$ cat config.mk
export PLATFORM = asap7
export DESIGN_NAME = ex_muldiv
export DESIGN_NICKNAME = d
export VERILOG_FILES = /design/src/rtl/ex_muldiv.sv
export SDC_FILE = /design/constraint.sdc
export NUM_CORES = 1
export LEC_CHECK = 0
export ABC_AREA = 1
export BUFFER_PORTS_ARGS = -buffer_cell BUFx3_ASAP7_75t_R
export CAP_MARGIN = 20
export CORE_UTILIZATION = 64
export CORNER = WC
export DETAILED_ROUTE_END_ITERATION = 7
export PLACE_DENSITY = 0.95
export SKIP_CTS_REPAIR_TIMING = 1
export SYNTH_ARGS = -nofsm -noshare
export SYNTH_HDL_FRONTEND = slang
export SYNTH_SLANG_ARGS = --single-unit
$ cat constraint.sdc
# times in ps, capacitances in fF
create_clock -name clk_i -period 705 [get_ports clk_i]
set_input_delay 70.5 -clock clk_i [delete_from_list [all_inputs] [get_ports clk_i]]
set_output_delay 70.5 -clock clk_i [all_outputs]
set_load 2 [all_outputs]
$ cat src/rtl/ex_muldiv.sv
// ex_muldiv: iterative RV32M multiply/divide unit for the EX stage.
// Multiplies use a shift-add loop and divides use restoring division. Each
// op takes one result bit per cycle for 32 cycles, followed by a sign-fix
// cycle. Divide-by-zero and signed overflow finish straight from PREP.
module ex_muldiv #(
  parameter int XLEN = 32
) (
  input  logic            clk_i,
  input  logic            rst_i,
  input  logic            start_i,
  input  logic            kill_i,
  input  logic [9:0]      funct_i,
  input  logic [XLEN-1:0] data1_i,
  input  logic [XLEN-1:0] data2_i,
  input  logic [4:0]      RDaddr_i,
  output logic            busy_o,
  output logic            done_o,
  output logic [XLEN-1:0] result_o,
  output logic [4:0]      RDaddr_o
);

  typedef enum logic [2:0] {
    S_IDLE,
    S_PREP,
    S_CALC,
    S_FIX,
    S_DONE
  } state_t;

  state_t      state_q;
  logic [31:0] a_q;        // operand 1; becomes the quotient during division
  logic [31:0] b_q;        // operand 2; shifted right as the multiplier
  logic [2:0]  f3_q;
  logic [4:0]  rd_q;       // destination captured at accept
  logic [63:0] acc_q;      // product, or remainder in [63:32] for divides
  logic [4:0]  cnt_q;
  logic        neg_q;      // product/quotient must be negated
  logic        rneg_q;     // remainder must be negated
  logic        busy_q;
  logic        done_q;
  logic [31:0] result_q;
  logic [4:0]  rdout_q;

  logic        is_div;
  logic        sgn1, sgn2;
  logic        neg1, neg2;
  logic [31:0] abs1_d, abs2_d;
  logic        div_zero, div_ovf, special_d;
  logic [31:0] special_res_d;
  logic [32:0] mul_sum;
  logic [32:0] div_shift;
  logic [32:0] div_diff;
  logic        div_ge;
  logic [63:0] acc_d;
  logic [31:0] a_d, b_d;
  logic [63:0] prod_fix;
  logic [31:0] quo_fix, rem_fix;
  logic [31:0] fix_res_d;

  // Operand conditioning, special-case detection, one iteration step and final sign fix
  always_comb begin
    is_div = f3_q[2];
    sgn1   = 1'b0;
    sgn2   = 1'b0;
    case (f3_q)
      3'b001:         begin sgn1 = 1'b1; sgn2 = 1'b1; end  // MULH
      3'b010:         begin sgn1 = 1'b1; sgn2 = 1'b0; end  // MULHSU
      3'b100, 3'b110: begin sgn1 = 1'b1; sgn2 = 1'b1; end  // DIV, REM
      default:        begin sgn1 = 1'b0; sgn2 = 1'b0; end
    endcase
    neg1   = sgn1 & a_q[31];
    neg2   = sgn2 & b_q[31];
    abs1_d = neg1 ? -a_q : a_q;
    abs2_d = neg2 ? -b_q : b_q;

    div_zero  = is_div && (b_q == 32'd0);
    div_ovf   = is_div && !f3_q[0] && (a_q == 32'h8000_0000) && (b_q == 32'hFFFF_FFFF);
    special_d = div_zero || div_ovf;
    if (div_zero) begin
      special_res_d = f3_q[1] ? a_q : 32'hFFFF_FFFF;
    end else begin
      special_res_d = f3_q[1] ? 32'd0 : 32'h8000_0000;
    end

    // Multiply step: add multiplicand into the upper half, then shift right
    mul_sum   = {1'b0, acc_q[63:32]} + (b_q[0] ? {1'b0, a_q} : 33'd0);
    // Divide step: shift next dividend bit into the remainder, trial subtract.
    // The remainder stays below the divisor, so bit 32 of the difference is
    // the borrow.
    div_shift = {acc_q[63:32], a_q[31]};
    div_diff  = div_shift - {1'b0, b_q};
    div_ge    = ~div_diff[32];
    if (is_div) begin
      acc_d = {(div_ge ? div_diff[31:0] : div_shift[31:0]), 32'd0};
      a_d   = {a_q[30:0], div_ge};
      b_d   = b_q;
    end else begin
      acc_d = {mul_sum, acc_q[31:1]};
      a_d   = a_q;
      b_d   = {1'b0, b_q[31:1]};
    end

    prod_fix = neg_q ? -acc_q : acc_q;
    quo_fix  = neg_q ? -a_q : a_q;
    rem_fix  = rneg_q ? -acc_q[63:32] : acc_q[63:32];
    case (f3_q)
      3'b000:                 fix_res_d = prod_fix[31:0];
      3'b001, 3'b010, 3'b011: fix_res_d = prod_fix[63:32];
      3'b100, 3'b101:         fix_res_d = quo_fix;
      default:                fix_res_d = rem_fix;
    endcase
  end

  // Control FSM with registered busy/done and the operand/result datapath
  always_ff @(posedge clk_i) begin
    if (rst_i) begin
      state_q  <= S_IDLE;
      a_q      <= '0;
      b_q      <= '0;
      f3_q     <= '0;
      rd_q     <= '0;
      acc_q    <= '0;
      cnt_q    <= '0;
      neg_q    <= 1'b0;
      rneg_q   <= 1'b0;
      busy_q   <= 1'b0;
      done_q   <= 1'b0;
      result_q <= '0;
      rdout_q  <= '0;
    end else if (kill_i && (state_q != S_IDLE)) begin
      state_q <= S_IDLE;
      busy_q  <= 1'b0;
      done_q  <= 1'b0;
    end else begin
      case (state_q)
        S_IDLE: begin
          done_q <= 1'b0;
          if (start_i && !kill_i && (funct_i[9:3] == 7'b0000001)) begin
            a_q     <= data1_i;
            b_q     <= data2_i;
            f3_q    <= funct_i[2:0];
            rd_q    <= RDaddr_i;
            busy_q  <= 1'b1;
            state_q <= S_PREP;
          end
        end
        S_PREP: begin
          a_q    <= abs1_d;
          b_q    <= abs2_d;
          neg_q  <= neg1 ^ neg2;
          rneg_q <= neg1;
          acc_q  <= '0;
          cnt_q  <= '0;
          if (special_d) begin
            result_q <= special_res_d;
            rdout_q  <= rd_q;
            busy_q   <= 1'b0;
            done_q   <= 1'b1;
            state_q  <= S_DONE;
          end else begin
            state_q <= S_CALC;
          end
        end
        S_CALC: begin
          acc_q <= acc_d;
          a_q   <= a_d;
          b_q   <= b_d;
          cnt_q <= cnt_q + 5'd1;
          if (cnt_q == 5'd31) begin
            state_q <= S_FIX;
          end
        end
        S_FIX: begin
          result_q <= fix_res_d;
          rdout_q  <= rd_q;
          busy_q   <= 1'b0;
          done_q   <= 1'b1;
          state_q  <= S_DONE;
        end
        S_DONE: begin
          done_q  <= 1'b0;
          state_q <= S_IDLE;
        end
        default: begin
          busy_q  <= 1'b0;
          done_q  <= 1'b0;
          state_q <= S_IDLE;
        end
      endcase
    end
  end

  assign busy_o   = busy_q;
  assign done_o   = done_q;
  assign result_o = result_q;
  assign RDaddr_o = rdout_q;

endmodule

==> summary.md, run 1 <==
| Metric | Value |
|---|---|
| TritonCTS Sinks | 185 |
| Most common cell in the synthesized netlist | NAND2x1 |
| Slew HR | 6.08% |
| Top cells by area, synth | DFFHQNx1, OAI21x1, AOI21x1 |
| Final setup viols | 0 |
| # nets final | 3438 |
| Cts bufs inserted | 17 |
| Die width | 25.5 µm |
| Routing usage on M2 | 40.0% |
| Core area | 545 µm² |
| Dpl hpwl | 8210 µm |
| Placer Congestion | 0.716 |
| Syn Nets | 3396 |
| Leakage | 5300 nW |
| Clock Skews | 22.1 ps |
| Routed WL | 11000 µm |
| Yosys reg bits | 185 |
| Fmax | 1430 MHz |
| Largest area contributor in the netlist | DFFHQNx1 |
| Gr usage total | 19.3% |
| CP peak stage delay | 157 ps |
| Worst path slowest cell | DFFHQNx1 |
| Nature of the critical path endpoint | register |
| Syn Inst Count | 3311 |
| Final non-filler cell total | 3538 |
| CP Launch Type | register |
| Post-layout total power | 3.51 mW |
| Commonest cells post-synth | NAND2x1, INVx1, NOR2x1 |
| DRC violation count after routing | 0 |
| Synth cell types | 41 |
| Share of layout cells above drive strength 1 | 24.9% |
| CP Max Fanout | 17 |
| Ys Warns | 1 |
| Max cap viols | 0 |
| Placed insts | 3479 |
| First-pass GRT wire length | 15400 µm |
| FFs w/ async S/R, synth | 0% |
| Max clock buf depth | 2 |
| Max-slew violation count | 0 |
| GR peak layer | M2 |
| Die area | 652 µm² |
| Clock Latency Late Sink | 132 ps |
| DRT Pass-1 Iters | 7 |
| Largest net degree at the start of global routing | 70 |
| Worst Hold Class | primary input to register |
| DIE HEIGHT | 25.5 µm |
| Maximum VDD drop | 4900 µV |
| Share of the synthesized area in the top cell type | 15.2% |
| CTS tree | done |
| Fin crit share | 99.3% |
| GRT M3 Usage | 37.7% |
| Layout area overhead | 4.84% |
| Sequential fraction of the synthesis area | 15.2% |
| Clk slew on worst S/H paths | 27 ps |
| Initial drt markers | 892 |
| Wire length per cell | 3.10 µm |
| Setup TNS | 0 ps |
| Post-synthesis cell area | 354 µm² |
| Required time of the critical path | 792 ps |
| CP Data Arrival Time | 788 ps |
| I/O Buffers | 121 |
| GRT overflow | 0 |
| Worst setup margin | 4.92 ps |
| Initial Utilization | 65.0% |
| Status | finished clean |
| Via count | 32100 |
| Clock Root Buffer | BUFx8 |
| Period minus WS final | 700 ps |
| Vias per inst | 9.08 |
| WS Path Type | register to register |
| Final Hold Fails | 0 |
| Least-Margin Pin Slew | 301 ps |
| Synth Flop Type | DFFHQNx1 |
| # IOs | 122 |
| Hold slack | 2.25 ps |
| Number of global-route vias before repair | 27100 |
| Antenna diode count | 0 |
| GR Layer Usage M4 | 10.6% |
| Pwr dens | 9440 nW/µm² |
| Avg Cell Area, Syn | 0.107 µm² |
| Site Rows | 86 |
| CP Cell Sequence | XNOR2x2, NAND2x1, NOR2x1, NAND2x2, INVx1, AOI21x1, NAND3x1, NAND2x2, BUFx6f, NAND2x1, AOI21x1, OAI21x1, AOI21x1 |
| ANT nets after route | 0 |
| Htree depth | 4 |
| DP Worst Slack | 46.2 ps |
| CP dominant cell by count | AOI21x1 |
[path summary, 6_finish.rpt]
check                            startpoint   endpoint  slack (ps)  depth (start not counted)
worst min-delay path            data2_i[31]    b_q[31]           2                          4
worst min register to register       busy_o     busy_o          90                          1
worst max register to register      b_q[31]  acc_q[37]           5                         13
worst max-delay path                b_q[31]  acc_q[37]           5                         13
[where the power goes]
part | switching, mW | total, mW | internal [mW] | leakage [nW]
combinational | 1.70 | 2.75 | 1.05 | 4670
sequential | 0.115 | 0.471 | 0.356 | 475
clock | 0.128 | 0.286 | 0.157 | 162
total | 1.94 | 3.51 | 1.56 | 5300
[worst max-delay path, delay by kind of cell (launching register included)]
family                 cells  cell delay (ps)
AO/OA/AOI/OAI              4              116
XOR/XNOR                   1               88
buffers and inverters      2               76
flip-flops                 1              157
AND/OR/NAND/NOR            6              209
[routing by layer]
| metal | vias up | share of wire, % | wire length (µm) |
|---|---|---|---|
| M1 | 11000 | - | - |
| M5 | 62 | 5.9 | 647 |
| M4 | 662 | 22 | 2370 |
| M7 | - | 0.13 | 14 |
| M3 | 4185 | 46 | 5030 |
| M2 | 16200 | 26 | 2860 |
| M6 | 12 | 0.62 | 68 |
[flip-flops by register name, indices dropped and copies added (netlist names)]
signal,cells
rneg_q,1
busy_o,1
result_o,32
b_q,32
acc_q,64
RDaddr_o,5
cnt_q,5
a_q,32
state_q,3
rd_q,5
neg_q,1
done_o,1
f3_q,3
[cell families (layout without fill, tap and decap cells)]
logic type | count (synthesis) | count (layout) | share of synthesized area (%)
AOI/OAI and AO/OA | 1100 | 1100 | 35.1
xor gates and xnor gates | 135 | 135 | 6.17
adders and majority gates | 2 | 2 | 0.115
buffers and inverters | 650 | 705 | 10.8
DFF | 185 | 185 | 15.2
and+or+nand+nor | 1239 | 1239 | 32.5
[cells in the final DEF (no fill, tap or decap), types with 102 or more instances in the layout]
cell type,instances
AND2x2,160
AND3x1,113
AO21x1,177
AOI21x1,321
BUFx2,127
BUFx3,132
DFFHQNx1,182
INVx1,360
NAND2x1,427
NOR2x1,336
OA21x2,133
OAI21x1,330
XOR2x2,102
[per-stage QoR]
step	area, µm²	utilization [%]
after floorplan	354	-
after global placement	360	66.0
after detailed placement	360	66.0
after CTS	370	67.7
after global routing	372	68.1
final	372	68.1
[layout make-up]
class	instances	area [µm²]
inverters	397	18.0
flip-flops and latches	185	54.0
clock buffers	20	6.02
clock inverters	12	3.31
repair buffers	276	23.1
fillers	2159	174
well taps	172	5.02
multi-input cells	2476	262
Note: power is estimated with default switching activity, not from simulation.
==> run 2: changes to the inputs <==
--- a/config.mk
+++ b/config.mk
@@ -8,8 +8,11 @@
 export ABC_AREA = 1
 export BUFFER_PORTS_ARGS = -buffer_cell BUFx3_ASAP7_75t_R
 export CAP_MARGIN = 20
-export CORE_UTILIZATION = 64
+export CELL_PAD_IN_SITES_DETAIL_PLACEMENT = 0
+export CELL_PAD_IN_SITES_GLOBAL_PLACEMENT = 1
+export CORE_UTILIZATION = 49
 export CORNER = WC
+export CTS_BUF_LIST = BUFx8_ASAP7_75t_R BUFx16f_ASAP7_75t_R
 export DETAILED_ROUTE_END_ITERATION = 7
 export PLACE_DENSITY = 0.95
 export SKIP_CTS_REPAIR_TIMING = 1
==> run 2 against run 1 <==
- cell count grew 3.1%
- sequential share of layout area is 0.17 points lower
- count of clock-buffer cells in the layout is 1 lower
- combinational power about the same
- worst setup slack better by 8.4 ps
- hold slack improved by 1.6 ps
- critical path type unchanged
- critical endpoint is now acc_q[47]
==> summary.md, run 2 (same netlist as run 1, synthesis figures left out) <==
| Metric | Value |
|---|---|
| Final Hold Fails | 0 (unchanged) |
| Gate power share | 79.0% (was 78.4%) |
| Slew HR | 14.1% (was 6.08%) |
| Least-Margin Pin Slew | 275 ps (was 301 ps) |
| CP dominant cell by count | NOR2x1 (was AOI21x1) |
| P_sw | 1.89 mW (was 1.94 mW) |
| CP Cell Sequence | BUFx6f, NOR2x1, NOR2x1, INVx1, NAND2x1, NOR2x1, NAND2x1, NOR3x1, OAI21x1, AND3x1, NOR2x1, AOI21x1, OAI21x1, AOI21x1 (was XNOR2x2, NAND2x1, NOR2x1, NAND2x2, INVx1, AOI21x1, NAND3x1, NAND2x2, BUFx6f, NAND2x1, AOI21x1, OAI21x1, AOI21x1) |
| Seq pwr share | 13.2% (was 13.4%) |
| R2r setup slk | 13 ps (was 5 ps) |
| Post-layout total power | 3.47 mW (was 3.51 mW) |
| Post-DP Area | 365 µm² (was 360 µm²) |
| Die area | 835 µm² (was 652 µm²) |
| P_int | 1.57 mW (was 1.56 mW) |
| Final setup viols | 0 (unchanged) |
| Clock Skews | 17.0 ps (was 22.1 ps) |
| Worst Hold Class | primary input to register (unchanged) |
| Site Rows | 99 (was 86) |
| WS Path Type | register to register (unchanged) |
| Largest net degree at the start of global routing | 66 (was 70) |
| DIE HEIGHT | 28.9 µm (was 25.5 µm) |
| CP Data Arrival Time | 786 ps (was 788 ps) |
| Via count | 30500 (was 32100) |
| GRT overflow | 0 (unchanged) |
| Routed WL | 10600 µm (was 11000 µm) |
| RSZ-0062 raised after global routing | yes |
| Gr usage total | 15.0% (was 19.3%) |
| Required time of the critical path | 800 ps (was 792 ps) |
| Buf+Inv Stages, Crit Path | 2 (unchanged) |
| DP Worst Slack | 34.1 ps (was 46.2 ps) |
| TritonCTS Sinks | 185 (unchanged) |
| Max cap viols | 0 (unchanged) |
| Fillers | 3916 (was 2159) |
| Vias per inst | 8.38 (was 9.08) |
| CTS tree | done (unchanged) |
| Clk slew on worst S/H paths | 23 ps (was 27 ps) |
| Switching share of power | 54.6% (was 55.3%) |
| I/O Buffers | 121 (unchanged) |
| Pwr dens | 9230 nW/µm² (was 9440 nW/µm²) |
| Final design area excluding fillers | 376 µm² (was 372 µm²) |
| Delay-heaviest family, CP | simple AND/OR/NAND/NOR gates (unchanged) |
| Core area | 717 µm² (was 545 µm²) |
| Share of layout cells above drive strength 1 | 25.7% (was 24.9%) |
| Clk pwr share | 7.9% (was 8.1%) |
| Worst R2R Path Depth | 14 (was 13) |
| # IOs | 122 (unchanged) |
| Max-slew violation count | 0 (unchanged) |
| Layout area overhead | 6.08% (was 4.84%) |
| Max clock buf depth | 2 (unchanged) |
| ANT nets after route | 0 (unchanged) |
| Hold depth | 4 (unchanged) |
| Fin crit share | 98.1% (was 99.3%) |
| Initial Utilization | 49.4% (was 65.0%) |
| Maximum VDD drop | 5960 µV (was 4900 µV) |
| Clock Root Buffer | BUFx8 (unchanged) |
| Hold slack | 3.89 ps (was 2.25 ps) |
| CP Launch Type | register (unchanged) |
| Cts bufs inserted | 17 (unchanged) |
| Biggest register | acc_q (unchanged) |
| Number of global-route vias before repair | 25700 (was 27100) |
| Hold EP | b_q[26] (was b_q[31]) |
| CP Max Fanout | 23 (was 17) |
| Placer Congestion | 0.692 (was 0.716) |
| CP peak stage delay | 113 ps (was 157 ps) |
| Htree depth | 4 (unchanged) |
| Reg-to-reg endpoint | acc_q[47] (was acc_q[37]) |
| First-pass GRT wire length | 15300 µm (was 15400 µm) |
| DRT Pass-1 Iters | 4 (was 7) |
| # nets final | 3471 (was 3438) |
| Clock Latency Late Sink | 131 ps (was 132 ps) |
| Most frequent cells in the layout | NAND2x1, INVx1, NOR2x1, OAI21x1, AOI21x1 (unchanged) |
| Initial drt markers | 554 (was 892) |
| Hold Crit Start | data2_i[26] (was data2_i[31]) |
| Setup TNS | 0 ps (unchanged) |
| Worst path slowest cell | DFFHQNx2 (was DFFHQNx1) |
| Die width | 28.9 µm (was 25.5 µm) |
| Reg2reg start | b_q[0] (was b_q[31]) |
| Commonest non-fill, non-tap cell in the layout | NAND2x1 (unchanged) |
| Antenna diode count | 0 (unchanged) |
| Status | finished clean (unchanged) |
| Period minus WS final | 692 ps (was 700 ps) |
| Wire length per cell | 2.91 µm (was 3.10 µm) |
| Fmax | 1450 MHz (was 1430 MHz) |
| DRC violation count after routing | 0 (unchanged) |
| Nature of the critical path endpoint | register (unchanged) |
| Dpl hpwl | 8600 µm (was 8210 µm) |
| Leakage | 5370 nW (was 5300 nW) |
| Worst setup margin | 13.4 ps (was 4.92 ps) |
| Number of flip-flops in the largest register | 64 (unchanged) |
run 2: changes by cell type in the layout (fill, tap and decap cells not counted), moves of 2 or more:
| cell | before | now |
|---|---|---|
| BUFx2 | 127 | 155 |
| BUFx6f | 8 | 15 |
| CKINVDCx8 | 5 | 2 |
| CKINVDCx5p33 | 1 | 4 |
| BUFx3 | 132 | 130 |
| INVx3 | 0 | 3 |
run 2: stage by stage:
| step | instances | utilization (%) |
|---|---|---|
| after floorplan | 3311 | - |
| after global placement | 3586 | 50.9 |
| after detailed placement | 3586 | 50.9 |
| after CTS | 3618 | 52.1 |
| after global routing | 3647 | 52.4 |
| final | 3647 | 52.4 |
run 2: cell type report:
class	instances	area [µm²]	area share, %
multi-input combinational	2476	262	69.7
sequential	185	54.0	14.4
timing repair buffer	309	25.9	6.89
inverter	397	18.0	4.79
tap	248	7.23	1.92
clock buffer	19	5.80	1.54
clock inverter	13	2.84	0.756
run 2: worst max-delay path by stage:
| stage | slack, ps | from | end | cells after the start |
|---|---|---|---|---|
| after global routing | -1 | b_q[0] | acc_q[62] | 14 |
| after detailed placement | 34 | b_q[0] | acc_q[47] | 14 |
| final | 13 | b_q[0] | acc_q[47] | 14 |
| after floorplan | 43 | b_q[0] | acc_q[59] | 15 |
| after global placement | 37 | b_q[0] | acc_q[62] | 14 |
| after CTS | 26 | b_q[0] | acc_q[47] | 14 |
run 2: tightest hold or removal path, delay by kind of cell:
kind                   cells  cell delay [ps]
AOI/OAI and AO/OA          2               32
buffers and inverters      2               48
run 2: layer usage:
layer,track usage (%),vias up,wire (µm)
M1,-,11100,-
M2,33.5,16300,3350
M3,29.7,2857,5030
M4,6.70,288,1860
M5,3.34,28,347
M6,0.0297,4,24
M7,0.121,-,9
run 2: power groups by stage:
stage	Combinational, mW	Sequential [mW]	Clock (mW)
floorplan	2.41	0.404	0
global placement	2.66	0.462	0
detailed placement	2.67	0.463	0
CTS	2.68	0.454	0.272
global route	2.82	0.461	0.281
finish	2.74	0.457	0.274
